File: src/rtl/unified_mem_arbiter_if.sv
// Handshake bundle between the IF/MEM stages, the arbiter and the
// single-ported unified memory.
interface unified_mem_arbiter_if #(
  parameter int ADDR_W = 64,
  parameter int DATA_W = 64
) ();
  logic              if_req;
  logic [ADDR_W-1:0] if_addr;
  logic [DATA_W-1:0] if_rdata;
  logic              if_valid;
  logic              if_stall;
  logic              flush;
  logic              dm_read;
  logic              dm_write;
  logic [ADDR_W-1:0] dm_addr;
  logic [DATA_W-1:0] dm_wdata;
  logic [DATA_W-1:0] dm_rdata;
  logic              dm_valid;
  logic              dm_stall;
  logic              mem_req;
  logic              mem_we;
  logic [ADDR_W-1:0] mem_addr;
  logic [DATA_W-1:0] mem_wdata;
  logic [DATA_W-1:0] mem_rdata;
  logic              mem_ack;

  modport slave (
    input  if_req, if_addr, flush,
    input  dm_read, dm_write, dm_addr, dm_wdata,
    input  mem_rdata, mem_ack,
    output if_rdata, if_valid, if_stall,
    output dm_rdata, dm_valid, dm_stall,
    output mem_req, mem_we, mem_addr, mem_wdata
  );

  modport master (
    output if_req, if_addr, flush,
    output dm_read, dm_write, dm_addr, dm_wdata,
    output mem_rdata, mem_ack,
    input  if_rdata, if_valid, if_stall,
    input  dm_rdata, dm_valid, dm_stall,
    input  mem_req, mem_we, mem_addr, mem_wdata
  );
endinterface

File: src/rtl/unified_mem_arbiter.sv
// Arbitrates IF fetches and MEM loads/stores onto one req/ack memory
// port, one transaction at a time, with anti-starvation for fetch.
module unified_mem_arbiter #(
  parameter int ADDR_W     = 64,
  parameter int DATA_W     = 64,
  parameter int STARVE_MAX = 4
) (
  input  logic clk,
  input  logic rst_n,
  unified_mem_arbiter_if.slave bus
);

  typedef enum logic [1:0] {
    IDLE    = 2'd0,
    IF_WAIT = 2'd1,
    DM_WAIT = 2'd2
  } state_e;

  localparam logic [3:0] SMAX = 4'(STARVE_MAX);

  state_e            state_q, state_d;
  logic              mem_req_q, mem_req_d;
  logic              mem_we_q, mem_we_d;
  logic [ADDR_W-1:0] mem_addr_q, mem_addr_d;
  logic [DATA_W-1:0] mem_wdata_q, mem_wdata_d;
  logic [DATA_W-1:0] if_rdata_q, if_rdata_d;
  logic [DATA_W-1:0] dm_rdata_q, dm_rdata_d;
  logic              if_valid_q, if_valid_d;
  logic              dm_valid_q, dm_valid_d;
  logic              kill_q, kill_d;
  logic [3:0]        starve_cnt_q, starve_cnt_d;

  logic dm_pend;
  logic if_ok;
  logic force_if;

  assign dm_pend  = bus.dm_read | bus.dm_write;
  assign if_ok    = bus.if_req & ~bus.flush;
  assign force_if = if_ok & (starve_cnt_q == SMAX);

  always_comb begin
    state_d      = state_q;
    mem_req_d    = mem_req_q;
    mem_we_d     = mem_we_q;
    mem_addr_d   = mem_addr_q;
    mem_wdata_d  = mem_wdata_q;
    if_rdata_d   = if_rdata_q;
    dm_rdata_d   = dm_rdata_q;
    if_valid_d   = 1'b0;
    dm_valid_d   = 1'b0;
    kill_d       = kill_q;
    starve_cnt_d = starve_cnt_q;
    unique case (state_q)
      IDLE: begin
        kill_d = 1'b0;
        if (dm_pend && !force_if) begin
          state_d     = DM_WAIT;
          mem_req_d   = 1'b1;
          mem_we_d    = bus.dm_write;
          mem_addr_d  = bus.dm_addr;
          mem_wdata_d = bus.dm_wdata;
          if (if_ok && starve_cnt_q != SMAX)
            starve_cnt_d = starve_cnt_q + 4'd1;
        end else if (if_ok) begin
          state_d      = IF_WAIT;
          mem_req_d    = 1'b1;
          mem_we_d     = 1'b0;
          mem_addr_d   = bus.if_addr;
          starve_cnt_d = 4'd0;
        end
      end
      IF_WAIT: begin
        if (bus.flush)
          kill_d = 1'b1;
        if (bus.mem_ack) begin
          state_d   = IDLE;
          mem_req_d = 1'b0;
          kill_d    = 1'b0;
          // a flush landing on the ack cycle kills the fetch too
          if (!kill_q && !bus.flush) begin
            if_valid_d = 1'b1;
            if_rdata_d = bus.mem_rdata;
          end
        end
      end
      DM_WAIT: begin
        if (bus.mem_ack) begin
          state_d    = IDLE;
          mem_req_d  = 1'b0;
          mem_we_d   = 1'b0;
          dm_valid_d = 1'b1;
          dm_rdata_d = bus.mem_rdata;
        end
      end
      default: state_d = IDLE;
    endcase
  end

  always_ff @(posedge clk or negedge rst_n) begin
    if (!rst_n) begin
      state_q      <= IDLE;
      mem_req_q    <= 1'b0;
      mem_we_q     <= 1'b0;
      mem_addr_q   <= '0;
      mem_wdata_q  <= '0;
      if_rdata_q   <= '0;
      dm_rdata_q   <= '0;
      if_valid_q   <= 1'b0;
      dm_valid_q   <= 1'b0;
      kill_q       <= 1'b0;
      starve_cnt_q <= 4'd0;
    end else begin
      state_q      <= state_d;
      mem_req_q    <= mem_req_d;
      mem_we_q     <= mem_we_d;
      mem_addr_q   <= mem_addr_d;
      mem_wdata_q  <= mem_wdata_d;
      if_rdata_q   <= if_rdata_d;
      dm_rdata_q   <= dm_rdata_d;
      if_valid_q   <= if_valid_d;
      dm_valid_q   <= dm_valid_d;
      kill_q       <= kill_d;
      starve_cnt_q <= starve_cnt_d;
    end
  end

  assign bus.mem_req   = mem_req_q;
  assign bus.mem_we    = mem_we_q;
  assign bus.mem_addr  = mem_addr_q;
  assign bus.mem_wdata = mem_wdata_q;
  assign bus.if_rdata  = if_rdata_q;
  assign bus.dm_rdata  = dm_rdata_q;
  assign bus.if_valid  = if_valid_q;
  assign bus.dm_valid  = dm_valid_q;
  assign bus.if_stall  = bus.if_req & ~if_valid_q;
  assign bus.dm_stall  = dm_pend & ~dm_valid_q;

endmodule

File: src/flat_wrapper.sv
// flat-port wrapper written by rule: the top's interface ports become plain ports
module unified_mem_arbiter_flat 
#(
  parameter int ADDR_W     = 64,
  parameter int DATA_W     = 64,
  parameter int STARVE_MAX = 4
)
  (clk, rst_n, bus_if_req, bus_if_addr, bus_flush, bus_dm_read, bus_dm_write, bus_dm_addr, bus_dm_wdata, bus_mem_rdata, bus_mem_ack, bus_if_rdata, bus_if_valid, bus_if_stall, bus_dm_rdata, bus_dm_valid, bus_dm_stall, bus_mem_req, bus_mem_we, bus_mem_addr, bus_mem_wdata);
  unified_mem_arbiter_if #(.ADDR_W(ADDR_W), .DATA_W(DATA_W)) bus_i ();
  input  logic clk;
  input  logic rst_n;
  input wire logic [$bits(bus_i.if_req)-1:0] bus_if_req;
  input wire logic [$bits(bus_i.if_addr)-1:0] bus_if_addr;
  input wire logic [$bits(bus_i.flush)-1:0] bus_flush;
  input wire logic [$bits(bus_i.dm_read)-1:0] bus_dm_read;
  input wire logic [$bits(bus_i.dm_write)-1:0] bus_dm_write;
  input wire logic [$bits(bus_i.dm_addr)-1:0] bus_dm_addr;
  input wire logic [$bits(bus_i.dm_wdata)-1:0] bus_dm_wdata;
  input wire logic [$bits(bus_i.mem_rdata)-1:0] bus_mem_rdata;
  input wire logic [$bits(bus_i.mem_ack)-1:0] bus_mem_ack;
  output wire logic [$bits(bus_i.if_rdata)-1:0] bus_if_rdata;
  output wire logic [$bits(bus_i.if_valid)-1:0] bus_if_valid;
  output wire logic [$bits(bus_i.if_stall)-1:0] bus_if_stall;
  output wire logic [$bits(bus_i.dm_rdata)-1:0] bus_dm_rdata;
  output wire logic [$bits(bus_i.dm_valid)-1:0] bus_dm_valid;
  output wire logic [$bits(bus_i.dm_stall)-1:0] bus_dm_stall;
  output wire logic [$bits(bus_i.mem_req)-1:0] bus_mem_req;
  output wire logic [$bits(bus_i.mem_we)-1:0] bus_mem_we;
  output wire logic [$bits(bus_i.mem_addr)-1:0] bus_mem_addr;
  output wire logic [$bits(bus_i.mem_wdata)-1:0] bus_mem_wdata;
  assign bus_i.if_req = bus_if_req;
  assign bus_i.if_addr = bus_if_addr;
  assign bus_i.flush = bus_flush;
  assign bus_i.dm_read = bus_dm_read;
  assign bus_i.dm_write = bus_dm_write;
  assign bus_i.dm_addr = bus_dm_addr;
  assign bus_i.dm_wdata = bus_dm_wdata;
  assign bus_i.mem_rdata = bus_mem_rdata;
  assign bus_i.mem_ack = bus_mem_ack;
  assign bus_if_rdata = bus_i.if_rdata;
  assign bus_if_valid = bus_i.if_valid;
  assign bus_if_stall = bus_i.if_stall;
  assign bus_dm_rdata = bus_i.dm_rdata;
  assign bus_dm_valid = bus_i.dm_valid;
  assign bus_dm_stall = bus_i.dm_stall;
  assign bus_mem_req = bus_i.mem_req;
  assign bus_mem_we = bus_i.mem_we;
  assign bus_mem_addr = bus_i.mem_addr;
  assign bus_mem_wdata = bus_i.mem_wdata;
  unified_mem_arbiter #(.ADDR_W(ADDR_W), .DATA_W(DATA_W), .STARVE_MAX(STARVE_MAX)) u_core (.clk(clk), .rst_n(rst_n), .bus(bus_i));
endmodule
File: config.mk
export PLATFORM = ihp-sg13g2
export DESIGN_NAME = unified_mem_arbiter_flat
export DESIGN_NICKNAME = d
export VERILOG_FILES = /design/src/rtl/unified_mem_arbiter_if.sv /design/src/rtl/unified_mem_arbiter.sv /design/src/flat_wrapper.sv
export SDC_FILE = /design/constraint.sdc
export NUM_CORES = 1
export LEC_CHECK = 0
export BUFFER_PORTS_ARGS = -buffer_cell sg13g2_buf_2
export CORE_MARGIN = 22
export CORE_UTILIZATION = 44
export DETAILED_ROUTE_END_ITERATION = 7
export PLACE_DENSITY = 0.89
export RECOVER_POWER = 25
export SKIP_LAST_GASP = 1
export SYNTH_ARGS = -nofsm -noshare
export SYNTH_HDL_FRONTEND = slang
export SYNTH_SLANG_ARGS = --single-unit
File: constraint.sdc
create_clock -name clk -period 1.1 [get_ports clk]
set_input_delay 0.22 -clock clk [delete_from_list [all_inputs] [get_ports clk]]
set_output_delay 0.22 -clock clk [all_outputs]
set_load 0.005 [all_outputs]
==> results of run 1 <==
flip-flops by register name, indices dropped and copies added (netlist names):
register              count
u_core.starve_cnt_q       4
u_core.bus.mem_wdata     64
u_core.bus.mem_addr      64
u_core.bus.if_rdata      64
u_core.bus.mem_req        1
u_core.kill_q             1
u_core.bus.mem_we         1
u_core.bus.dm_rdata      64
u_core.state_q            2
u_core.bus.if_valid       1
u_core.bus.dm_valid       1
power by group through the flow:
stage	logic, mW	registers, mW	clock network (mW)
global placement	11.4	21.3	0
finish	12.7	21.5	8.91
global route	13.5	21.8	9.28
CTS	12.2	21.5	8.93
floorplan	5.30	21.2	0
detailed placement	11.8	21.5	0
layer usage:
metal   global-route usage  vias up
Metal5                   0        -
Metal4            0.002794        0
Metal1                   -     4804
Metal3              0.1624      310
Metal2              0.2975     4920
layout by cell type (no fill, tap or decap), types with 2 or more instances in the layout:
cell and n:
nand2b_1 3, buf_8 57, and2_1 66, nor2b_1 2
nor4_2 3, nor2_1 2, buf_16 56, buf_4 14
inv_1 68, nand3b_1 2, a21oi_1 71, nand2_1 3
o21ai_1 71, a22oi_1 65, buf_2 555, a21oi_2 2
dfrbpq_1 267, nand3_1 6, mux2_1 192, buf_1 115
nor2_2 2
through the flow:
stage                     cell area (um2)  setup WS [ns]  setup TNS (ns)  hold WS, ns
after floorplan                     20850      -0.003674         -0.2204       0.2678
after global placement              27260        -0.2486          -25.22       0.2847
after detailed placement            27270        -0.2663          -26.87       0.2881
after CTS                           29550       -0.04163         -0.5516      0.06313
after global routing                29830        -0.1110          -8.310      0.05340
final                               29830       -0.04284         -0.4093      0.09268
layout make-up:
cell class,instances,area [um2]
inverters,69,377.4
multi-input cells,495,6418
fillers,2072,17020
repair buffers,747,7885
flip-flops and latches,267,13080
clock buffers,50,2072
path summary, 6_finish.rpt:
check | startpoint | end | slack, ns | cells past startpoint
worst max-delay path | u_core.starve_cnt_q[3] | u_core.bus.mem_wdata[11] | -0.04 | 7
worst min-delay path | bus_if_addr[27] | u_core.bus.mem_addr[27] | 0.09 | 3
worst max register to register | u_core.starve_cnt_q[3] | u_core.bus.mem_wdata[11] | -0.04 | 7
worst min register to register | u_core.bus.mem_addr[32] | u_core.bus.mem_addr[32] | 0.30 | 2
max in group asynchronous | rst_n | u_core.bus.mem_wdata[2] | 0.10 | 4
min in group asynchronous | rst_n | u_core.bus.if_rdata[36] | 0.32 | 2
tightest hold or removal path: stages:
cell and delay [ns]:
buf_2 0.06, o21ai_1 0.04, a22oi_1 0.05
logic make-up after synthesis:
logic type | share of synthesized area
muxes | 0.1671
DFF | 0.6275
AOI/OAI and AO/OA | 0.09712
and+or+nand+nor | 0.04231
buffers and inverters | 0.06590
what timing repair did:
item / CTS / global route
cloned: 0 / 0
endpoints found under the setup margin: 115 / 221
resized for setup: 21 / 47
setup buffers: 6 / 7
hold endpoints to repair: 0 / 0
pin swaps: 1 / 59
==> impl_metrics.yaml, run 1 <==
layout:
  layout-drive-gt1-share: 0.4244
  nets: 1886
  final_util: 0.6368
  stdcell_count: 1628
  syn2layout_area_growth_pct: 43.11
  num_antenna_cells: 0
synth:
  yosysSeqAreaShare: 0.6275
  synth_nets: 1164
  synth_cells: 901
  yosys.area.top_type: "dfrbpq_1"
  syn_area_um2: 20850
  dominantRegCellSynth: "dfrbpq_1"
  synth.top_cells.by_area: "dfrbpq_1 (63%), mux2_1 (17%), a22oi_1 (3.4%)"
  synth_top_area_share: 0.6275
  synth_seq_cells: 267
  yosys.cell_count.top_type: "dfrbpq_1"
  yosys_warnings: 1
  yosysUniqueCellTypes: 26
  synthTopCellsByCount: "dfrbpq_1 (267), mux2_1 (192), a21oi_1 (73), o21ai_1 (71), inv_1 (69)"
  synth_area_per_cell_um2: 23.14
global_routing:
  grt_pass1_vias: 10205
  grt_antenna_before_repair: 0
  gr-total-overflow: 0
  grt_max_degree: 9
  grt_usage: 0.1119
  grt_pass1_wl_mm: 86.11
pwr:
  sequentialPowerShare: 0.499
  finalPower_mw: 43.10
  combPwrFrac: 0.294
  swShare: 0.2298
  clkPwrFrac: 0.207
  p_leak_nw: 1380
  cell_internal_pwr_mw: 33.20
  p_sw_mw: 9.906
  power_density_nw_per_um2: 1445
  peakVddDrop_v: 0.01712
route:
  drc: 0
  wl_per_cell_um: 37.52
  metal3_length_mm: 25.30
  ant_nets: 0
  vias: 10034
  drt_first_pass_iters: 4
  top_layer_used: "Metal4"
  via_per_inst: 6.163
  finalWirelength_mm: 61.08
  wl_metal2_mm: 33.66
  drtIter0Drc: 660
  dr_wl_metal4_mm: 2.118
die:
  die_area_um2: 68470
  ios: 525
  die_w_um: 261.7
  fp-row-count: 57
  core_area_um2: 46850
  initial_core_util: 0.4449
  n_tap_cell: 0
  die_y_um: 261.7
run:
  maxCapViolations: 0
worst_setup_path:
  crit_required_ns: 1.27
  max_stage_delay_ns: 0.19
  cp_max_fo: 7
  crit_slowest_cell: "or4_1"
  crit_top_cell: "buf_16"
  cp-start-kind: "flip-flop"
  crit_path_end_kind: "flip-flop"
  crit_family: "simple AND/OR/NAND/NOR gates"
  path_buf_inv: 3
  path_cells: "nand2b_1 > or4_1 > nand3_1 > buf_8 > buf_16 > buf_16 > mux2_1"
  crit_arrival_ns: 1.31
  crit_type: "reg2reg"
placed_design:
  gp_congestion: 0.6457
  port_buffers: 524
  dp.cells: 1565
  hpwl_mm: 48.91
clock_tree:
  clockBufferDepth: 3
  cts_hold_buffers: 0
  cts-htree-levels: 3
  root_buffer: "buf_8"
  path_clk_slew_ns: 0.03
  cts.sinks: 267
  numCtsBuffers: 43
  cts_tree: "done"
  worstSkewPairLatency_ns: 0.31
timing:
  fin_skew_ns: 0.007195
  setup_viol: 27
  setup_ws_ns: -0.04284
  clock.fmax_mhz: 875.0
  drv_fanout: 0
  post-route-period-util: 1.039
  worst_pin_slew_ns: 0.2845
  finalCriticalPeriod_ns: 1.143
  rsz0062_at_grt: "yes"
  max-slew-margin-rel: 0.8865
  slew_violations: 0
  finalHoldViolCount: 0
run_status:
  status: "finished, violations left"
  failed_checks: "setup timing"
min_path:
  min_path_type: "in2reg"
Power figures use the tool's default switching activity.
==> inputs of run 2 (changes only) <==
--- a/config.mk
+++ b/config.mk
@@ -6,10 +6,11 @@
 export NUM_CORES = 1
 export LEC_CHECK = 0
 export BUFFER_PORTS_ARGS = -buffer_cell sg13g2_buf_2
+export CORE_ASPECT_RATIO = 2
 export CORE_MARGIN = 22
-export CORE_UTILIZATION = 44
+export CORE_UTILIZATION = 49
 export DETAILED_ROUTE_END_ITERATION = 7
-export PLACE_DENSITY = 0.89
+export PLACE_DENSITY = 0.93
 export RECOVER_POWER = 25
 export SKIP_LAST_GASP = 1
 export SYNTH_ARGS = -nofsm -noshare
==> constraint.sdc (replaced) <==
create_clock -name clk -period 1.3 [get_ports clk]
set_input_delay 0.26 -clock clk [delete_from_list [all_inputs] [get_ports clk]]
set_output_delay 0.26 -clock clk [all_outputs]
set_load 0.005 [all_outputs]
==> run 2 against run 1 <==
  * The flow now finishes without violations
  * Final cell count down 2.5%
  * Wire length down 1.3%
  * Core utilization grew 5.1 points
  * Count of clock-buffer cells in the layout did not move
  * Maximum frequency is 6.4% lower
  * Design area is 3.6% lower
  * Flip-flop and latch count is the same
  * Combinational power down 24%
  * Non-clock buffer count fell by 41
  * Critical path depth unchanged
  * Global-route usage grew 0.92 points
  * Critical endpoint is now u_core.bus.mem_addr[63]
==> impl_metrics.yaml, run 2 (synthesized netlist as in run 1, its figures left out) <==
global_routing:
  grt_max_degree: 9
  grtUsagemetal4: 0.004281
  grt_usage: 0.1211
  metal3_usage: 0.1663
  grt_pass1_wl_mm: 84.28
  grt_antenna_before_repair: 0
  grt_pass1_vias: 9787
  grtUsagemetal2: 0.3337
  top_usage_layer: "Metal2"
  gr-total-overflow: 0
timing:
  setup_viol: 0
  drv_fanout: 0
  clock.fmax_mhz: 818.8
  finalSetupTns_ns: 0
  max-slew-margin-rel: 0.8996
  worst_pin_slew_ns: 0.2518
  rsz0062_at_grt: "no"
  post-route-period-util: 0.9394
  fin_skew_ns: 0.006248
  slew_violations: 0
  finalCriticalPeriod_ns: 1.221
  finalHoldViolCount: 0
run:
  maxCapViolations: 0
die:
  n_tap_cell: 0
  fp-row-count: 76
  die_w_um: 189.8
  ios: 525
  initial_core_util: 0.4989
  die_y_um: 335.7
  core_area_um2: 41780
  die_area_um2: 63730
route:
  wl_metal2_mm: 32.71
  wl_per_cell_um: 38.00
  vias: 9965
  drt_first_pass_iters: 5
  via_per_inst: 6.279
  dr_wl_metal4_mm: 3.170
  drtIter0Drc: 760
  drc: 0
  finalWirelength_mm: 60.30
  metal3_length_mm: 24.42
  ant_nets: 0
worst_setup_path:
  cp_max_fo: 8
  cp-start-kind: "flip-flop"
  crit_path_end_kind: "flip-flop"
  crit_start: "u_core.starve_cnt_q[0]"
  crit_type: "reg2reg"
  worstReg2RegStart: "u_core.starve_cnt_q[0]"
  crit_required_ns: 1.43
  crit_arrival_ns: 1.35
run_status:
  status: "complete, no violations"
placed_design:
  port_buffers: 524
  placed_cell_area_um2: 26560
  gp_congestion: 0.6415
  hpwl_mm: 48.79
clock_tree:
  root_buffer: "buf_16"
  cts_setup_buffers: 0
  cts.sinks: 267
  worstSkewPairLatency_ns: 0.26
  cts_tree: "done"
  numCtsBuffers: 43
  cts_hold_buffers: 0
  path_clk_slew_ns: 0.02
  cts-htree-levels: 3
  clockBufferDepth: 3
pwr:
  peakVddDrop_v: 0.01386
  power_density_nw_per_um2: 1252
  p_leak_nw: 1121
layout:
  syn2layout_area_growth_pct: 37.90
  layout_commonest_cell: "buf_2"
  design_area_um2: 28750
  final_util: 0.6880
  mostFrequentLayoutCells: "buf_2 (553), dfrbpq_1 (267), mux2_1 (192)"
  nets: 1845
  num_antenna_cells: 0
  layout-drive-gt1-share: 0.4102
min_path:
  hp-start: "bus_if_addr[8]"
  min_path_type: "in2reg"
[run 2: cell count changes in the layout (fill, tap and decap cells not counted), moves of 2 or more]
| cell | change |
|---|---|
| a21oi_2 | -2 |
| a21oi_1 | +2 |
| buf_2 | -2 |
| buf_8 | -36 |
| buf_4 | +7 |
| buf_16 | -6 |
| buf_1 | -4 |
[run 2: worst paths after layout]
check | slack (ns) | endpoint | depth (start not counted)
worst max-delay path | 0.08 | u_core.bus.mem_addr[63] | 7
worst min-delay path | 0.18 | u_core.bus.mem_addr[8] | 3
worst max register to register | 0.08 | u_core.bus.mem_addr[63] | 7
worst min register to register | 0.29 | u_core.starve_cnt_q[3] | 2
max in group asynchronous | 0.22 | u_core.bus.mem_wdata[29] | 4
min in group asynchronous | 0.51 | u_core.bus.mem_wdata[32] | 2
[run 2: critical path, stage by stage (launching register included)]
cell,delay (ns)
dfrbpq_1,0.22
buf_1,0.13
nor4_2,0.19
buf_8,0.14
buf_8,0.07
buf_1,0.14
o21ai_1,0.10
a22oi_1,0.10
[run 2: area by class of cell]
cell class / count / area [um2]
Sequential cell: 267 / 13080
Inverter: 69 / 377.4
Clock buffer: 50 / 2268
Timing Repair Buffer: 706 / 6623
Fill cell: 1644 / 13040
Multi-Input combinational cell: 495 / 6398
[run 2: repair_timing]
item | in CTS | in global routing
gates resized for setup | 1 | 4
pin swaps | 0 | 1
endpoints found under the hold margin | 0 | 0
endpoints found under the setup margin | 3 | 22
gates cloned | 0 | 0
[run 2: stage by stage]
stage               power (mW)  hold slack (ns)  worst slack [ns]  cells
detailed placement       27.79           0.2816           -0.2120   1537
floorplan                22.42           0.2678            0.1243    901
global placement         27.23           0.2797          -0.06490   1535
global route             37.29           0.1376          0.004893   1587
CTS                      36.04           0.1291           0.02690   1587
finish                   36.00           0.1805           0.07876   1587
[run 2: per-layer routing]
layer | vias to the layer above | part of all wire
Metal5 | - | 0.000050
Metal4 | 2 | 0.053
Metal3 | 450 | 0.40
Metal2 | 4780 | 0.54
Metal1 | 4733 | -
[run 2: report_power, final]
part           internal (mW)  switching, mW  total, mW
clock network           5.59           2.53       8.12
registers               16.7           1.54       18.2
logic                   5.43           4.20       9.63
total                   27.7           8.28       36.0
